[src/rtl/reg_bank_if.sv]
// Bus bundle for reg_bank: one-hot write/read selects, write data, the
// combinational read port A address and the status/error outputs.
interface reg_bank_if #(
    parameter int DATA_W = 8,
    parameter int NREG   = 8
);
    localparam int AW = $clog2(NREG);

    logic [NREG-1:0]   x_write_en;
    logic [NREG-1:0]   x_read_en;
    logic [DATA_W-1:0] reg_b_wdata;
    logic [AW-1:0]     reg_a_addr;
    logic              err_clr;
    logic [DATA_W-1:0] reg_a_data;
    logic [DATA_W-1:0] reg_b_rdata;
    logic              reg_b_rvalid;
    logic [AW-1:0]     last_waddr;
    logic              onehot_err;
    logic [3:0]        err_cnt;

    // Bus owner side (drives selects and data, observes results)
    modport master (
        output x_write_en, x_read_en, reg_b_wdata, reg_a_addr, err_clr,
        input  reg_a_data, reg_b_rdata, reg_b_rvalid, last_waddr,
               onehot_err, err_cnt
    );

    // Register bank side
    modport slave (
        input  x_write_en, x_read_en, reg_b_wdata, reg_a_addr, err_clr,
        output reg_a_data, reg_b_rdata, reg_b_rvalid, last_waddr,
               onehot_err, err_cnt
    );
endinterface

[src/rtl/reg_bank.sv]
// Eight-entry general-purpose register bank. Writes and port B reads use
// one-hot selects; selects with two or more bits set are rejected and
// flagged through a sticky error bit and a saturating error counter.
// Port A is a plain combinational read by binary address.
module reg_bank #(
    parameter int DATA_W = 8,
    parameter int NREG   = 8
) (
    input  logic        clk,
    input  logic        rst,
    reg_bank_if.slave   bus
);
    localparam int AW = $clog2(NREG);
    localparam logic [3:0] CNT_MAX = 4'd15;

    // Exactly one bit set
    function automatic logic is_onehot(input logic [NREG-1:0] v);
        return (v != '0) && ((v & (v - 1'b1)) == '0);
    endfunction

    // Two or more bits set
    function automatic logic is_multi(input logic [NREG-1:0] v);
        return (v & (v - 1'b1)) != '0;
    endfunction

    // Binary index of a one-hot vector (result meaningless otherwise)
    function automatic logic [AW-1:0] encode(input logic [NREG-1:0] v);
        logic [AW-1:0] idx;
        idx = '0;
        for (int i = 0; i < NREG; i++) begin
            if (v[i]) idx = idx | AW'(i);
        end
        return idx;
    endfunction

    // Saturating increment of the error counter
    function automatic logic [3:0] sat_inc(input logic [3:0] c);
        return (c == CNT_MAX) ? CNT_MAX : c + 4'd1;
    endfunction

    logic [DATA_W-1:0] r_regs [NREG];
    logic [DATA_W-1:0] r_rdata_p1;
    logic              r_rvld_p1;
    logic [AW-1:0]     r_last_waddr;
    logic              r_err;
    logic [3:0]        r_err_cnt;

    logic              w_wr_legal;
    logic              w_wr_illegal;
    logic              w_rd_legal;
    logic              w_rd_illegal;
    logic              w_illegal;
    logic [AW-1:0]     w_waddr;
    logic [AW-1:0]     w_raddr;
    logic              w_fwd;
    logic [DATA_W-1:0] w_rd_src;

    // Select classification and read-source selection with write-through
    always_comb begin
        w_wr_legal   = is_onehot(bus.x_write_en);
        w_wr_illegal = is_multi(bus.x_write_en);
        w_rd_legal   = is_onehot(bus.x_read_en);
        w_rd_illegal = is_multi(bus.x_read_en);
        w_illegal    = w_wr_illegal | w_rd_illegal;
        w_waddr      = encode(bus.x_write_en);
        w_raddr      = encode(bus.x_read_en);
        w_fwd        = w_wr_legal && (w_waddr == w_raddr);
        w_rd_src     = w_fwd ? bus.reg_b_wdata : r_regs[w_raddr];
    end

    // Storage and last-write address; illegal writes change nothing
    always_ff @(posedge clk or posedge rst) begin
        if (rst) begin
            for (int i = 0; i < NREG; i++) r_regs[i] <= '0;
            r_last_waddr <= '0;
        end else if (w_wr_legal) begin
            r_regs[w_waddr] <= bus.reg_b_wdata;
            r_last_waddr    <= w_waddr;
        end
    end

    // ---- read stage p1: port B data and its one-cycle valid ----
    // Port B read register; data holds when no legal read is requested
    always_ff @(posedge clk or posedge rst) begin
        if (rst) begin
            r_rdata_p1 <= '0;
            r_rvld_p1  <= 1'b0;
        end else begin
            r_rvld_p1 <= w_rd_legal;
            if (w_rd_legal) r_rdata_p1 <= w_rd_src;
        end
    end

    // Error tracking; an illegal cycle wins over a simultaneous clear
    always_ff @(posedge clk or posedge rst) begin
        if (rst) begin
            r_err     <= 1'b0;
            r_err_cnt <= '0;
        end else if (w_illegal) begin
            r_err     <= 1'b1;
            r_err_cnt <= bus.err_clr ? 4'd1 : sat_inc(r_err_cnt);
        end else if (bus.err_clr) begin
            r_err     <= 1'b0;
            r_err_cnt <= '0;
        end
    end

    assign bus.reg_a_data   = r_regs[bus.reg_a_addr];
    assign bus.reg_b_rdata  = r_rdata_p1;
    assign bus.reg_b_rvalid = r_rvld_p1;
    assign bus.last_waddr   = r_last_waddr;
    assign bus.onehot_err   = r_err;
    assign bus.err_cnt      = r_err_cnt;
endmodule

[src/flat_wrapper.sv]
// flat-port wrapper written by rule: the top's interface ports become plain ports
module reg_bank_flat 
#(
    parameter int DATA_W = 8,
    parameter int NREG   = 8
)
  (clk, rst, bus_x_write_en, bus_x_read_en, bus_reg_b_wdata, bus_reg_a_addr, bus_err_clr, bus_reg_a_data, bus_reg_b_rdata, bus_reg_b_rvalid, bus_last_waddr, bus_onehot_err, bus_err_cnt);
  reg_bank_if #(.DATA_W(DATA_W), .NREG(NREG)) bus_i ();
  input  logic clk;
  input  logic rst;
  input wire logic [$bits(bus_i.x_write_en)-1:0] bus_x_write_en;
  input wire logic [$bits(bus_i.x_read_en)-1:0] bus_x_read_en;
  input wire logic [$bits(bus_i.reg_b_wdata)-1:0] bus_reg_b_wdata;
  input wire logic [$bits(bus_i.reg_a_addr)-1:0] bus_reg_a_addr;
  input wire logic [$bits(bus_i.err_clr)-1:0] bus_err_clr;
  output wire logic [$bits(bus_i.reg_a_data)-1:0] bus_reg_a_data;
  output wire logic [$bits(bus_i.reg_b_rdata)-1:0] bus_reg_b_rdata;
  output wire logic [$bits(bus_i.reg_b_rvalid)-1:0] bus_reg_b_rvalid;
  output wire logic [$bits(bus_i.last_waddr)-1:0] bus_last_waddr;
  output wire logic [$bits(bus_i.onehot_err)-1:0] bus_onehot_err;
  output wire logic [$bits(bus_i.err_cnt)-1:0] bus_err_cnt;
  assign bus_i.x_write_en = bus_x_write_en;
  assign bus_i.x_read_en = bus_x_read_en;
  assign bus_i.reg_b_wdata = bus_reg_b_wdata;
  assign bus_i.reg_a_addr = bus_reg_a_addr;
  assign bus_i.err_clr = bus_err_clr;
  assign bus_reg_a_data = bus_i.reg_a_data;
  assign bus_reg_b_rdata = bus_i.reg_b_rdata;
  assign bus_reg_b_rvalid = bus_i.reg_b_rvalid;
  assign bus_last_waddr = bus_i.last_waddr;
  assign bus_onehot_err = bus_i.onehot_err;
  assign bus_err_cnt = bus_i.err_cnt;
  reg_bank #(.DATA_W(DATA_W), .NREG(NREG)) u_core (.clk(clk), .rst(rst), .bus(bus_i));
endmodule
[config.mk]
export PLATFORM = ihp-sg13g2
export DESIGN_NAME = reg_bank_flat
export DESIGN_NICKNAME = d
export VERILOG_FILES = /design/src/rtl/reg_bank_if.sv /design/src/rtl/reg_bank.sv /design/src/flat_wrapper.sv
export SDC_FILE = /design/constraint.sdc
export NUM_CORES = 1
export LEC_CHECK = 0
export BUFFER_PORTS_ARGS = -buffer_cell sg13g2_buf_1
export CORE_UTILIZATION = 60
export CTS_BUF_LIST = sg13g2_buf_8
export DETAILED_ROUTE_END_ITERATION = 7
export PLACE_DENSITY = 0.8
export SLEW_MARGIN = 5
export SYNTH_ARGS = -nofsm -noshare
export SYNTH_HDL_FRONTEND = slang
export SYNTH_SLANG_ARGS = --single-unit
export TNS_END_PERCENT = 30
[constraint.sdc]
create_clock -name clk -period 2.52 [get_ports clk]
set_input_delay 0.252 -clock clk [delete_from_list [all_inputs] [get_ports clk]]
set_output_delay 0.252 -clock clk [all_outputs]
set_load 0.005 [all_outputs]
==> summary.md <==
| Metric | Value |
|---|---|
| Status | `finished with violations` |
| Violated checks | `fanout limit` |
| Internal power | `~2.5 mW` |
| Count of state elements after synthesis | `roughly 80` |
| Pins over their slew limit | `0` |
| Mapped Area | `between 0.008 and 0.009 mm^2` |
| Setup Skew | `about 3.1 ps` |
| First-pass GRT wire length | `approximately 24 mm` |
| DRT Pass-1 Iters | `4` |
| Cell taking the most area after synthesis | `dfrbpq_1` |
| Tapcell Cnt | `0` |
| Power Total | `3.02 mW` |
| Via count | `roughly 3300` |
| Initial antenna violation count | `0` |
| # IOs | `55` |
| DIE AREA | `0.0231 mm^2` |
| Hold_buf cts | `0` |
| Clock root buffer | `buf_8` |
| Final hold viol count | `0` |
| Fin cells | `478` |
| Worst path arrival time | `approximately 1900 ps` |
| Max-fanout violation count | `1` |
| CP dominant cell by count | `buf_1` |
| # fillers | `about 580` |
| Post-DP HPWL | `between 10 and 15 mm` |
| Routed Antenna Nets | `0` |
| Clock transition at path regs | `roughly 30 ps` |
| Syn Area/Cell | `roughly 21 um^2` |
| Slew @ Worst Pin | `503 ps` |
| Number of diodes | `0` |
| Setup TNS | `0 ps` |
| Clock buffer depth | `2` |
| Clock share of power | `0.285` |
| Setup violators final | `0` |
| Vias in the first global route | `~3400` |
| Comb power frac | `0.091` |
| Sw power | `0.513 mW` |
| Crit-path max cell delay | `450 ps` |
| PortBufs | `54` |
| Slowest-stage cell, CP | `nor4_1` |
| Max rail drop VDD | `roughly 5000 uV` |
| Dpl ws | `between 500 and 600 ps` |
| Initial DRC Count | `~190` |
| DRC violations left | `0` |
| Clock Sinks | `81` |
| Placer Congestion | `0.472` |
| Layout area overhead | `10.4%` |
| Distinct cells, synth | `29` |
| YS warnings | `1` |
| P_leak | `around 320 nW` |
| Max FO, Critical Path | `8` |
| Data required time at the worst endpoint | `between 2000 and 3000 ps` |
| Drt wl/cell | `31.9 um` |
| RSZ-0062 raised after global routing | `false` |
| Sequential Power Share | `0.624` |
| Clock insertion delay at the later pin of the skew report | `about 230 ps` |
| CTS resizes | `0` |
| Cell Chain, Critical Path | `buf_1 > nor4_1 > buf_1 > buf_1 > mux2_1 > or2_1 > o21ai_1 > or4_1 > a22oi_1` |
| Core area | `0.0132 mm^2` |
| Final WL | `~15 mm` |
| Num rows | `30` |
| Final period util | `0.700` |
| Post-synthesis sequential area ratio | `0.483` |
| Post-CTS setup buffers | `0` |
| Worst min path class | `input pin to register` |
| Switch share | `0.170` |
| Die Y | `approximately 150 um` |
| Pin count of the biggest net entering global routing | `17` |
| Max Cap Violations | `0` |
| Worst Setup End Kind | `register` |
| Syn Inst Count | `slightly below 400` |
| GRT overflow | `0` |
| Share of layout cells above drive strength 1 | `0.0439` |
| Fin crit period | `1760 ps` |
| Final net count | `about 500` |
| Cts bufs inserted | `17` |
| H-tree levels | `4` |
| Placed insts | `about 450` |
| Fmax | `approximately 0.57 GHz` |
| Rel. slew slack | `0.799` |
| Critical path launch point type | `input pin` |
| Share of the synthesized area in the top cell type | `0.483` |
| Synthesized Nets | `416` |
| Die X | `approximately 150 um` |
| P per Cell Area | `333 mW/mm^2` |
| Worst setup slack after layout | `roughly 760 ps` |
| Global-route usage over all layers | `0.0930` |
| Drt via density | `roughly 6.9` |
| CTS tree | `done` |
| Initial Util | `0.621` |
| Leading post-synthesis cells by cell area | `dfrbpq_1, mux2_1, mux4_1` |
| Setup CP Type | `input pin to register` |
[cells by family (layout without fill, tap and decap cells)]
family	Yosys count	count (layout)	synth area share
AOI/OAI and AO/OA	41	41	0.0496
xor gates and xnor gates	4	4	0.00707
buffers and inverters	47	139	0.0466
DFF	81	81	0.483
muxes	121	121	0.306
and+or+nand+nor	92	92	0.108
[sequential cells by signal, summed over array words and instances (netlist names)]
name / count
u_core.bus.err_cnt: 4
u_core.bus.last_waddr: 3
u_core.bus.onehot_err: 1
u_core.bus.reg_b_rdata: 8
u_core.bus.reg_b_rvalid: 1
u_core.r_regs: 64
[worst max-delay path, delay by kind of cell]
kind / cells / cell delay, ps
mux: 1 / 160
buf+inv: 3 / 640
compound gates: 2 / 120
simple gates: 3 / 680
[per-layer routing]
metal / up-vias / part of all wire / GRT usage / wire length [um]
Metal1: 1655 / - / - / -
Metal2: 1530 / 0.53 / 0.252 / 8130
Metal3: 101 / 0.42 / 0.134 / 6320
Metal4: 0 / 0.051 / 0 / 779
Metal5: - / 0 / 0.000908 / 0
[per-stage QoR]
| step | cell area [um^2] | utilization | hold slack, ps |
|---|---|---|---|
| floorplan | 8220 | - | 270 |
| global placement | 8590 | 0.649 | 273 |
| detailed placement | 8590 | 0.649 | 280 |
| CTS | 9070 | 0.686 | 184 |
| global route | 9070 | 0.686 | 184 |
| finish | 9070 | 0.686 | 200 |
[path summary, 6_finish.rpt]
check	slack, ps	cells past startpoint	endpoint	from
setup reg to reg	1670	5	u_core.bus.reg_b_rdata[2]	u_core.r_regs[2]
hold reg to reg	290	2	u_core.bus.last_waddr[1]	u_core.bus.last_waddr[1]
hold / removal	200	2	u_core.bus.err_cnt[3]	bus_err_clr
min in group asynchronous	420	2	u_core.bus.reg_b_rdata[5]	rst
max in group asynchronous	1420	5	u_core.r_regs[43]	rst
setup / recovery	760	9	u_core.bus.reg_b_rdata[3]	bus_x_read_en[7]
[cell type report]
cell class                      instances  area, um^2  share of cell area
Sequential cell                        81        3970               0.437
Multi-Input combinational cell        258        3860               0.426
Inverter                               13        70.8             0.00780
Clock buffer                           17         401              0.0442
Timing Repair Buffer                   94         684              0.0754
Clock inverter                         15        81.6             0.00900
[placed cells by master, fill, tap and decap left out, drive strengths merged]
| cell type | n |
|---|---|
| buf | 111 |
| mux2 | 105 |
| dfrbpq | 81 |
| inv | 28 |
| nor2 | 22 |
| or2 | 19 |
| mux4 | 16 |
| a21oi | 15 |
| nand2 | 13 |
| a22oi | 13 |
| o21ai | 10 |
| or4 | 9 |
| nand3 | 8 |
| nor4 | 7 |
| xor2 | 3 |
| nor3 | 3 |
| and4 | 3 |
| and2 | 2 |
| nand2b | 2 |
| a21o | 2 |
| a221oi | 1 |
| nor2b | 1 |
| nand4 | 1 |
| or3 | 1 |
| xnor2 | 1 |
| and3 | 1 |
[power groups by stage]
stage	combinational [mW]	sequential [mW]	clock, mW
finish	0.275	1.88	0.860
global placement	0.268	1.90	0
global route	0.307	1.89	0.929
floorplan	0.189	1.89	0
CTS	0.277	1.88	0.870
detailed placement	0.275	1.90	0
[synth_stat cells (all sizes together)]
master,count
mux2,105
dfrbpq,81
buf,34
nor2,22
or2,19
mux4,16
a21oi,15
a22oi,13
inv,13
nand2,13
o21ai,10
or4,9
nand3,8
nor4,7
and4,3
nor3,3
xor2,3
a21o,2
and2,2
nand2b,2
a221oi,1
and3,1
nand4,1
nor2b,1
or3,1
xnor2,1
(Power assumes the default switching activity.)
